## config.mk

```make
export PLATFORM = ihp-sg13g2
export DESIGN_NAME = mem_stage
export DESIGN_NICKNAME = d
export VERILOG_FILES = /design/src/rtl/mem_stage.sv
export SDC_FILE = /design/constraint.sdc
export NUM_CORES = 1
export LEC_CHECK = 0
export BUFFER_PORTS_ARGS = -buffer_cell sg13g2_buf_2
export CAP_MARGIN = 10
export CORE_MARGIN = 25
export CORE_UTILIZATION = 46
export CTS_BUF_LIST = sg13g2_buf_8
export DETAILED_ROUTE_END_ITERATION = 7
export PLACE_DENSITY = 0.77
export REMOVE_ABC_BUFFERS = 1
export SYNTH_ARGS = -nofsm -noshare
export SYNTH_HDL_FRONTEND = slang
export SYNTH_SLANG_ARGS = --single-unit
```

## constraint.sdc

```tcl
create_clock -name clk -period 1.2 [get_ports clk]
set_input_delay 0.24 -clock clk [delete_from_list [all_inputs] [get_ports clk]]
set_output_delay 0.24 -clock clk [all_outputs]
set_load 0.01 [all_outputs]
```

## src/rtl/mem_stage.sv

```systemverilog
// Memory-access pipeline stage: issues loads/stores on a req/ack data bus,
// stalls upstream while an access is outstanding, and owns the MEM/WB register.
module mem_stage #(
  parameter int unsigned TIMEOUT = 255,
  parameter int unsigned TO_W    = 8
) (
  input  logic        clk,
  input  logic        rst,
  input  logic [2:0]  WB,
  input  logic [2:0]  M,
  input  logic [1:0]  mem_size,
  input  logic        mem_unsigned,
  input  logic [31:0] ALUresult,
  input  logic [31:0] WriteData,
  input  logic [4:0]  Rd,
  input  logic [31:0] PCplus,
  output logic        dmem_req,
  output logic        dmem_we,
  output logic [31:0] dmem_addr,
  output logic [31:0] dmem_wdata,
  output logic [3:0]  dmem_be,
  input  logic        dmem_ack,
  input  logic [31:0] dmem_rdata,
  output logic        stall,
  output logic [2:0]  WB_out,
  output logic [31:0] ReadData_out,
  output logic [31:0] ALUresult_out,
  output logic [31:0] PCplus_out,
  output logic [4:0]  Rd_out,
  output logic        misalign_err,
  output logic        bus_err
);

  localparam logic [1:0] SZ_BYTE = 2'b00;
  localparam logic [1:0] SZ_HALF = 2'b01;
  localparam logic [TO_W-1:0] CNT_LAST = TO_W'(TIMEOUT - 1);

  typedef enum logic {IDLE, REQ} state_t;

  state_t          state, state_nxt;
  logic [TO_W-1:0] cnt;
  logic            is_store, is_load, active, misalign, timeout;
  logic            issue, done, tmo;
  logic [3:0]      be_c;
  logic [31:0]     wdata_c, shifted_c, load_c;
  logic            unused_m0;

  assign unused_m0 = M[0];

  // Access decode; a store wins when both controls are set.
  assign is_store = M[1];
  assign is_load  = M[2] & ~M[1];
  assign active   = M[2] | M[1];
  assign timeout  = (cnt == CNT_LAST);

  always_comb begin
    misalign = 1'b0;
    be_c     = 4'b1111;
    wdata_c  = WriteData;
    case (mem_size)
      SZ_BYTE: begin
        be_c    = 4'b0001 << ALUresult[1:0];
        wdata_c = {4{WriteData[7:0]}};
      end
      SZ_HALF: begin
        misalign = ALUresult[0];
        be_c     = ALUresult[1] ? 4'b1100 : 4'b0011;
        wdata_c  = {2{WriteData[15:0]}};
      end
      default: misalign = (ALUresult[1:0] != 2'b00);
    endcase
  end

  // Little-endian lane extraction followed by sign/zero extension.
  assign shifted_c = dmem_rdata >> {ALUresult[1:0], 3'b000};

  always_comb begin
    load_c = shifted_c;
    case (mem_size)
      SZ_BYTE: load_c = mem_unsigned ? {24'h0, shifted_c[7:0]}
                                     : {{24{shifted_c[7]}}, shifted_c[7:0]};
      SZ_HALF: load_c = mem_unsigned ? {16'h0, shifted_c[15:0]}
                                     : {{16{shifted_c[15]}}, shifted_c[15:0]};
      default: load_c = shifted_c;
    endcase
  end

  always_ff @(posedge clk) begin
    if (rst) state <= IDLE;
    else     state <= state_nxt;
  end

  always_comb begin
    state_nxt = state;
    stall     = 1'b0;
    issue     = 1'b0;
    done      = 1'b0;
    tmo       = 1'b0;
    case (state)
      IDLE: begin
        if (active && !misalign) begin
          stall     = 1'b1;
          issue     = 1'b1;
          state_nxt = REQ;
        end
      end
      REQ: begin
        if (dmem_ack) begin
          done      = 1'b1;
          state_nxt = IDLE;
        end else if (timeout) begin
          tmo       = 1'b1;
          state_nxt = IDLE;
        end else begin
          stall = 1'b1;
        end
      end
      default: state_nxt = IDLE;
    endcase
  end

  // Wait counter runs only while the access stays outstanding.
  always_ff @(posedge clk) begin
    if (rst)                                    cnt <= '0;
    else if (state == REQ && state_nxt == REQ)  cnt <= cnt + TO_W'(1);
    else                                        cnt <= '0;
  end

  // Bus request and payload: captured at issue, frozen until completion.
  always_ff @(posedge clk) begin
    if (rst) begin
      dmem_req   <= 1'b0;
      dmem_we    <= 1'b0;
      dmem_addr  <= '0;
      dmem_wdata <= '0;
      dmem_be    <= '0;
    end else if (issue) begin
      dmem_req   <= 1'b1;
      dmem_we    <= is_store;
      dmem_addr  <= {ALUresult[31:2], 2'b00};
      dmem_wdata <= wdata_c;
      dmem_be    <= be_c;
    end else if (done || tmo) begin
      dmem_req   <= 1'b0;
    end
  end

  // MEM/WB register: bubble while stalled or on error, else pass through.
  always_ff @(posedge clk) begin
    if (rst || stall || tmo || (state == IDLE && active && misalign)) begin
      WB_out        <= '0;
      ReadData_out  <= '0;
      ALUresult_out <= '0;
      PCplus_out    <= '0;
      Rd_out        <= '0;
      misalign_err  <= !rst && !stall && !tmo;
      bus_err       <= !rst && tmo;
    end else begin
      WB_out        <= WB;
      ReadData_out  <= (done && is_load) ? load_c : 32'h0;
      ALUresult_out <= ALUresult;
      PCplus_out    <= PCplus;
      Rd_out        <= Rd;
      misalign_err  <= 1'b0;
      bus_err       <= 1'b0;
    end
  end

endmodule

```

## ihp-sg13g2_excerpts/config.mk

```make
# From ihp-sg13g2/config.mk (excerpt)
# The design's config.mk overrides what is set with ?=.
export DONT_USE_CELLS += \
sg13g2_lgcp_1 \
sg13g2_sighold \
sg13g2_slgcp_1 \
sg13g2_dfrbp_2
export IO_PLACER_V ?= Metal2
export IO_PLACER_H ?= Metal3
export CORE_MARGIN ?= 17.5
export PLACE_DENSITY ?= 0.65
export MIN_ROUTING_LAYER    ?= Metal2
export MAX_ROUTING_LAYER    ?= Metal5
```

## ihp-sg13g2_excerpts/tech.lef

```lef
# From ihp-sg13g2/lef/sg13g2_tech.lef (excerpt)
LAYER Metal2
  TYPE ROUTING ;
  DIRECTION VERTICAL ;
  PITCH 0.48 ;
  WIDTH 0.20 ;
END Metal2
LAYER Metal3
  TYPE ROUTING ;
  DIRECTION HORIZONTAL ;
  PITCH 0.42 ;
  WIDTH 0.20 ;
END Metal3
LAYER Metal4
  TYPE ROUTING ;
  DIRECTION VERTICAL ;
  PITCH 0.48 ;
  WIDTH 0.20 ;
END Metal4
LAYER Metal5
  TYPE ROUTING ;
  DIRECTION HORIZONTAL ;
  PITCH 0.42 ;
  WIDTH 0.20 ;
END Metal5
# From ihp-sg13g2/lef/sg13g2_stdcell.lef (excerpt)
SITE CoreSite
  CLASS CORE ;
  SIZE 0.48 BY 3.78 ;
END CoreSite
```

## ihp-sg13g2_excerpts/setRC.tcl

```tcl
# From ihp-sg13g2/setRC.tcl (excerpt)
# kohm/um and pF/um, for estimates until the routed wires are extracted.
set_layer_rc -layer Metal2 -resistance 2.53519E-03 -capacitance 1.69121E-04
set_layer_rc -layer Metal3 -resistance 1.54329E-03 -capacitance 1.82832E-04
set_layer_rc -layer Metal4 -resistance 6.31424E-04 -capacitance 1.66454E-04
set_layer_rc -layer Metal5 -resistance 6.84051E-04 -capacitance 8.57431E-05
set_wire_rc -signal -resistance 2.07259E-03 -capacitance 1.73072E-04
set_wire_rc -clock -resistance 2.48603E-03 -capacitance 1.44812E-04
```

## ihp-sg13g2_excerpts/cells.lib

```liberty
/* Excerpt of the cell library that the flow read, with its values unchanged. It holds, for a
   selection of cell families, the type with the most instances after synthesis. Some cells of the
   worst setup path after layout are included. Some of that path's arcs have their delay table, with
   only the index points near the path's slews and loads. Where several tables fit an arc's edges,
   the slowest sets its delay; tables that set no delay on this path are left out. Everything else
   is left out. */
/* ihp-sg13g2/lib/sg13g2_stdcell_typ_1p20V_25C.lib */
library (sg13g2_stdcell_typ_1p20V_25C) {
  delay_model : table_lookup;
  capacitive_load_unit (1,pf);
  leakage_power_unit : "1pW";
  time_unit : "1ns";
  voltage_unit : "1V";
  nom_temperature : 25;
  nom_voltage : 1.2;
  operating_conditions (sg13g2_stdcell_typ_1p20V_25C) {
    process : 1;
    temperature : 25;
    voltage : 1.2;
  }
  lu_table_template (TIMING_DELAY_7x7ds1) {
    variable_1 : input_net_transition;
    variable_2 : total_output_net_capacitance;
  }
  cell (sg13g2_a21o_1) {
    area : 12.7008;
    pin (X) {
      direction : "output";
      function : "((A1*A2)+B1)";
      timing () {
        related_pin : "A1";
        timing_sense : positive_unate;
        timing_type : combinational;
        when : "!B1";
        cell_fall (TIMING_DELAY_7x7ds1) {
          index_1 ("0.0186, 0.0966, 0.174");
          index_2 ("0.001, 0.0234, 0.039");
          values ( \
            "0.0920313, 0.15567, 0.191379", \
            "0.121914, 0.18623, 0.222115", \
            "0.142003, 0.208081, 0.244239" \
          );
        }
      }
    }
    pin (A1) {
      direction : "input";
      capacitance : 0.00271758;
      rise_capacitance : 0.00270998;
      fall_capacitance : 0.00272519;
    }
    pin (A2) {
      direction : "input";
      capacitance : 0.00280734;
      rise_capacitance : 0.00285139;
      fall_capacitance : 0.00276328;
    }
    pin (B1) {
      direction : "input";
      capacitance : 0.00263163;
      rise_capacitance : 0.00269596;
      fall_capacitance : 0.00256731;
    }
  }
  cell (sg13g2_and2_1) {
    area : 9.072;
    cell_leakage_power : 137.61;
    pin (X) {
      direction : "output";
      function : "(A*B)";
    }
    pin (A) {
      direction : "input";
      capacitance : 0.00254256;
      rise_capacitance : 0.00254437;
      fall_capacitance : 0.00254074;
    }
    pin (B) {
      direction : "input";
      capacitance : 0.00253612;
      rise_capacitance : 0.0025895;
      fall_capacitance : 0.00248274;
    }
  }
  cell (sg13g2_buf_2) {
    area : 9.072;
    pin (X) {
      direction : "output";
      function : "A";
      timing () {
        related_pin : "A";
        timing_sense : positive_unate;
        timing_type : combinational;
        cell_fall (TIMING_DELAY_7x7ds1) {
          index_1 ("0.0186, 0.0966");
          index_2 ("0.001, 0.0468");
          values ( \
            "0.0610477, 0.122568", \
            "0.0973287, 0.160149" \
          );
        }
      }
    }
    pin (A) {
      direction : "input";
      capacitance : 0.00261926;
      rise_capacitance : 0.002663;
      fall_capacitance : 0.00257552;
    }
  }
  cell (sg13g2_dfrbpq_1) {
    area : 48.9888;
    cell_leakage_power : 510.516;
    pin (Q) {
      direction : "output";
      function : "IQ";
    }
    pin (CLK) {
      direction : "input";
      capacitance : 0.00276968;
      rise_capacitance : 0.00296935;
      fall_capacitance : 0.00253673;
    }
    pin (D) {
      direction : "input";
      capacitance : 0.00141962;
      rise_capacitance : 0.00140953;
      fall_capacitance : 0.00142972;
    }
    pin (RESET_B) {
      direction : "input";
      capacitance : 0.00508666;
      rise_capacitance : 0.00509659;
      fall_capacitance : 0.00507838;
    }
    ff (IQ,IQN) {
      clear : "RESET_B'";
      clocked_on : "CLK";
      next_state : "D";
    }
  }
  cell (sg13g2_dfrbpq_2) {
    area : 50.8032;
    pin (Q) {
      direction : "output";
      function : "IQ";
      timing () {
        related_pin : "CLK";
        timing_sense : non_unate;
        timing_type : rising_edge;
        cell_fall (TIMING_DELAY_7x7ds1) {
          index_1 ("0.0186, 0.0966");
          index_2 ("0.001, 0.0468");
          values ( \
            "0.166796, 0.229169", \
            "0.204373, 0.266674" \
          );
        }
      }
    }
    pin (CLK) {
      direction : "input";
      capacitance : 0.00277906;
      rise_capacitance : 0.00297907;
      fall_capacitance : 0.00254571;
    }
    pin (D) {
      direction : "input";
      capacitance : 0.00142328;
      rise_capacitance : 0.00141333;
      fall_capacitance : 0.00143324;
    }
    pin (RESET_B) {
      direction : "input";
      capacitance : 0.00513072;
      rise_capacitance : 0.00514108;
      fall_capacitance : 0.00512209;
    }
    ff (IQ,IQN) {
      clear : "RESET_B'";
      clocked_on : "CLK";
      next_state : "D";
    }
  }
  cell (sg13g2_nand2_1) {
    area : 7.2576;
    cell_leakage_power : 81.2456;
    pin (Y) {
      direction : "output";
      function : "!(A*B)";
    }
    pin (A) {
      direction : "input";
      capacitance : 0.00288593;
      rise_capacitance : 0.00292764;
      fall_capacitance : 0.00284422;
    }
    pin (B) {
      direction : "input";
      capacitance : 0.00297812;
      rise_capacitance : 0.00309603;
      fall_capacitance : 0.0028602;
    }
  }
  cell (sg13g2_nand2b_1) {
    area : 9.072;
    pin (Y) {
      direction : "output";
      function : "!(!A_N*B)";
      timing () {
        related_pin : "A_N";
        timing_sense : positive_unate;
        timing_type : combinational;
        cell_fall (TIMING_DELAY_7x7ds1) {
          index_1 ("0.0186, 0.0966, 0.174");
          index_2 ("0.001, 0.0234");
          values ( \
            "0.0626503, 0.158686", \
            "0.0948581, 0.191487", \
            "0.11484, 0.211766" \
          );
        }
      }
    }
    pin (A_N) {
      direction : "input";
      capacitance : 0.00224218;
      rise_capacitance : 0.0022721;
      fall_capacitance : 0.00221226;
    }
    pin (B) {
      direction : "input";
      capacitance : 0.00302537;
      rise_capacitance : 0.00314371;
      fall_capacitance : 0.00290704;
    }
  }
  cell (sg13g2_or3_1) {
    area : 12.7008;
    pin (X) {
      direction : "output";
      function : "(A+B+C)";
      timing () {
        related_pin : "B";
        timing_sense : positive_unate;
        timing_type : combinational;
        cell_fall (TIMING_DELAY_7x7ds1) {
          index_1 ("0.0186, 0.0966");
          index_2 ("0.001, 0.0234, 0.039");
          values ( \
            "0.128107, 0.203094, 0.240933", \
            "0.156272, 0.231527, 0.269774" \
          );
        }
      }
    }
    pin (A) {
      direction : "input";
      capacitance : 0.00259423;
      rise_capacitance : 0.00260481;
      fall_capacitance : 0.00258366;
    }
    pin (B) {
      direction : "input";
      capacitance : 0.00252763;
      rise_capacitance : 0.00256438;
      fall_capacitance : 0.00249088;
    }
    pin (C) {
      direction : "input";
      capacitance : 0.00240308;
      rise_capacitance : 0.00249939;
      fall_capacitance : 0.00230678;
    }
  }
}
```

Use of the excerpt's cells after synthesis
{"lib_cell": "dfrbpq_1", "count": 183, "total_area_um2": 8965.0}
{"lib_cell": "nand2_1", "count": 106, "total_area_um2": 769.3}
{"lib_cell": "and2_1", "count": 76, "total_area_um2": 689.5}
{"lib_cell": "a21o_1", "count": 17, "total_area_um2": 215.9}
{"lib_cell": "buf_2", "count": 13, "total_area_um2": 117.9}
{"lib_cell": "nand2b_1", "count": 12, "total_area_um2": 108.9}
{"lib_cell": "or3_1", "count": 1, "total_area_um2": 12.7}
{"lib_cell": "types not in the excerpt (24)", "count": 283, "total_area_um2": 3109.6}
{"lib_cell": "all cells", "count": 691, "total_area_um2": 13988.7}

Worst setup path after layout, arc by arc
Loads are pin plus wire capacitance. Wire resistance can move a delay away from a plain table lookup.
{"block": "layout_path_start", "kind": "register to output", "launch_clk_at_ns": 0.3058}
{"lib_cell": "dfrbpq_2", "pins": "CLK to Q", "edges": "rise to fall", "wire_delay_in_ns": 0.0000, "input_transition_ns": 0.0265, "fanout": 4, "output_load_pF": 0.0158, "arc_delay_ns": 0.1906}
{"lib_cell": "nand2b_1", "pins": "A_N to Y", "edges": "fall to fall", "wire_delay_in_ns": 0.0002, "input_transition_ns": 0.0372, "fanout": 2, "output_load_pF": 0.0103, "arc_delay_ns": 0.1100}
{"lib_cell": "or3_1", "pins": "B to X", "edges": "fall to fall", "wire_delay_in_ns": 0.0001, "input_transition_ns": 0.0736, "fanout": 2, "output_load_pF": 0.0082, "arc_delay_ns": 0.1722}
{"lib_cell": "a21o_1", "pins": "A1 to X", "edges": "fall to fall", "wire_delay_in_ns": 0.0001, "input_transition_ns": 0.0485, "fanout": 2, "output_load_pF": 0.0102, "arc_delay_ns": 0.1298}
{"lib_cell": "buf_2", "pins": "A to X", "edges": "fall to fall", "wire_delay_in_ns": 0.0001, "input_transition_ns": 0.0474, "fanout": 1, "output_load_pF": 0.0129, "arc_delay_ns": 0.0905}
{"block": "layout_path_end", "arrival_time_ns": 0.9997, "required_time_ns": 0.9600, "setup_slack_ns": -0.0397}

==> results.yml <==
layout:
  antenna_cells_inserted: 0
  drive_gt1_frac: 0.321
  fin_nets: 1432
  area_delta_synth_final_pct: 42.7
synth:
  yosysMostFrequentCell: "dfrbpq_1"
  ys_seq_area_frac: 0.641
  yosysTopAreaCell: "dfrbpq_1"
  yosys_warnings: 1
  syn_area_sq_um: 14000
  yosysTopAreaCellShare: 0.641
  yosys-top-cells-count: "183 x dfrbpq_1, 106 x nand2_1, 76 x and2_1, 65 x a21oi_1, 57 x mux2_1"
  syn_inst: 691
  synth_cell_types: 31
  syn_area_per_cell_sq_um: 20.2
  synth_area_leaders: "dfrbpq_1 64%, mux2_1 7.4%, nand2_1 5.5%, and2_1 4.9%, a21oi_1 4.2%"
  ys_ff_latch: 183
  synth_ff_type: "dfrbpq_1"
run_status:
  violations: "max-fanout violations, negative setup slack"
  status: "complete, but fails checks"
clock_tree:
  root_buffer: "buf_8"
  path_clk_slew_ns: 0.03
  cts_buffer_depth: 3
  cts_max_level: 5
  clk-insertion-delay-late_ns: 0.31
  ctsHoldBuffers: 0
  numCtsBuffers: 49
  cts.sinks: 183
  cts_tree: "done"
global_routing:
  antenna_found_initial: 0
  grt_pass1_wl_um: 53000
  gr-usage-all-layers: 0.0948
  grt_pass1_vias: 6812
  gr-total-overflow: 0
  grt_max_degree: 17
timing:
  report.final.slew_viol_count: 0
  slew_headroom: 0.878
  hold_ws_ns: 0.0827
  finalHoldViolations: 0
  min_period_ns: 1.24
  tightest_slew_ns: 0.305
  setup_viol: 1
  finalSetupTns_ns: -0.0397
  finClkSkew_ns: 0.00399
  drv_fanout: 1
  worst_slack_ns: -0.0397
  rsz0062_at_grt: "yes"
  period_share: 1.03
  max_freq_ghz: 0.807
power:
  seq_power_share: 0.591
  p_clk_frac: 0.322
  p_per_area_nw_per_um2: 737
  power.internal_w: 0.0122
  leakage_nw: 737
  ir_drop_uv: 21300
  switching_power_w: 0.00246
  switching_share: 0.167
  combinationalPowerShare: 0.087
floorplan:
  pin_count: 322
  initial_utilization: 0.473
  die-area_sq_um: 50300
  die_w_um: 224
  tapcell.inserted: 0
  core_sq_um: 29600
  die_h_um: 224
  rows: 45
run:
  drv_cap: 0
hold_path:
  holdPathStages: 2
  worstHoldPathType: "input pin to register"
  holdCritStartpoint: "PCplus[3]"
detailed_routing:
  ant_nets: 0
  first_pass_iters: 4
  wl_um: 36500
  drt-metal2-wl_um: 19200
  avgRoutedWirePerCell_um: 28.2
  viasPerCell: 4.95
  wl_metal3_um: 16400
  vias: 6399
  drt_iter0_drc: 306
  metal4_length_um: 844
  drc: 0
placement:
  gp_congestion: 0.601
  pre_cts_ws_ns: -0.0889
  dp_hpwl_um: 30100
  portBuffers: 318
worst_setup_path:
  r2r-start: "state$_SDFF_PP0_"
  cp.arrival_ns: 1.00
  crit_path_end_kind: "primary output"
  start_kind: "register"
  critPathLaunch: "cnt[0]$_SDFF_PP0_"
  critical_path_class: "register to primary output"
  rr_worst_depth: 8
  required_ns: 0.96
  cp_max_fo: 4
==> worst paths after layout <==
path	to	slack [ns]
worst max-delay path	stall	-0.04
worst min-delay path	PCplus_out[3]$_SDFF_PP0_	0.08
worst max register to register	PCplus_out[31]$_SDFF_PP0_	0.03
worst min register to register	cnt[0]$_SDFF_PP0_	0.27
==> per-stage QoR <==
stage	instance area, sq um	util	total power, W	cells
global route	20000	0.675	0.0152	1294
CTS	19900	0.675	0.0148	1293
global placement	18700	0.632	0.0100	1227
floorplan	14800	-	0.00929	821
finish	20000	0.675	0.0147	1294
detailed placement	18700	0.632	0.0100	1229
==> power groups by stage <==
stage | combinational [W] | clock, W | sequential (W)
global route | 0.00141 | 0.00506 | 0.00870
CTS | 0.00128 | 0.00480 | 0.00869
detailed placement | 0.00127 | 0 | 0.00876
finish | 0.00128 | 0.00474 | 0.00869
floorplan | 0.000477 | 0 | 0.00881
global placement | 0.00125 | 0 | 0.00875
==> kinds of logic (layout without fill, tap and decap cells) <==
logic type                count (synthesis)  after routing  share of synthesized area
and+or+nand+nor                         291            291                      0.172
AOI/OAI and AO/OA                        94             94                     0.0672
other                                     2            185                    0.00104
muxes                                    57             57                     0.0739
DFF                                     183            183                      0.641
buffers and inverters                    58            478                     0.0387
xor gates and xnor gates                  6              6                    0.00623
==> registers in the layout (all words and copies together) (netlist names), 3 cells and up <==
| signal | count |
|---|---|
| PCplus_out | 32 |
| Rd_out | 5 |
| ALUresult_out | 32 |
| cnt | 8 |
| WB_out | 3 |
| dmem_be | 4 |
| dmem_wdata | 32 |
| dmem_addr | 30 |
| ReadData_out | 32 |
==> routing by layer <==
layer | share of wire | GRT usage
Metal3 | 0.45 | 0.154
Metal5 | 0 | 0
Metal2 | 0.53 | 0.231
Metal4 | 0.023 | 0.00231
==> area by class of cell <==
class / instances / area, sq um
sequential: 183 / 8980
inverter: 5 / 34.5
tie: 185 / 1340
clock buffer: 49 / 1160
multi-input combinational: 448 / 4470
clock inverter: 9 / 49.0
fill: 1431 / 9600
timing repair buffer: 415 / 3920
==> cells in the final DEF, fill, tap and decap left out, types with 6 or more instances in the layout <==
| master | instances |
|---|---|
| dfrbpq_1 | 176 |
| tiehi | 183 |
| nor2_1 | 51 |
| mux2_1 | 57 |
| a21oi_1 | 65 |
| a22oi_1 | 8 |
| nand2_1 | 105 |
| nand2b_1 | 12 |
| buf_4 | 7 |
| buf_2 | 334 |
| buf_8 | 60 |
| buf_1 | 61 |
| and2_1 | 76 |
| nor3_1 | 23 |
| dfrbpq_2 | 7 |
| inv_1 | 12 |
| a21o_1 | 17 |
| nor2b_1 | 6 |
==> critical path, cell delays in order, from the launching register on <==
cell      delay (ns)
dfrbpq_2        0.19
nand2b_1        0.11
or3_1           0.17
a21o_1          0.13
buf_2           0.09
==> timing repair <==
| action | 4_1_cts | 5_1_grt |
|---|---|---|
| setup buffers | 6 | 1 |
| setup endpoints to repair | 2 | 2 |
| pin swaps | 2 | 1 |
| gates resized for setup | 8 | 2 |
(Power assumes the default switching activity.)
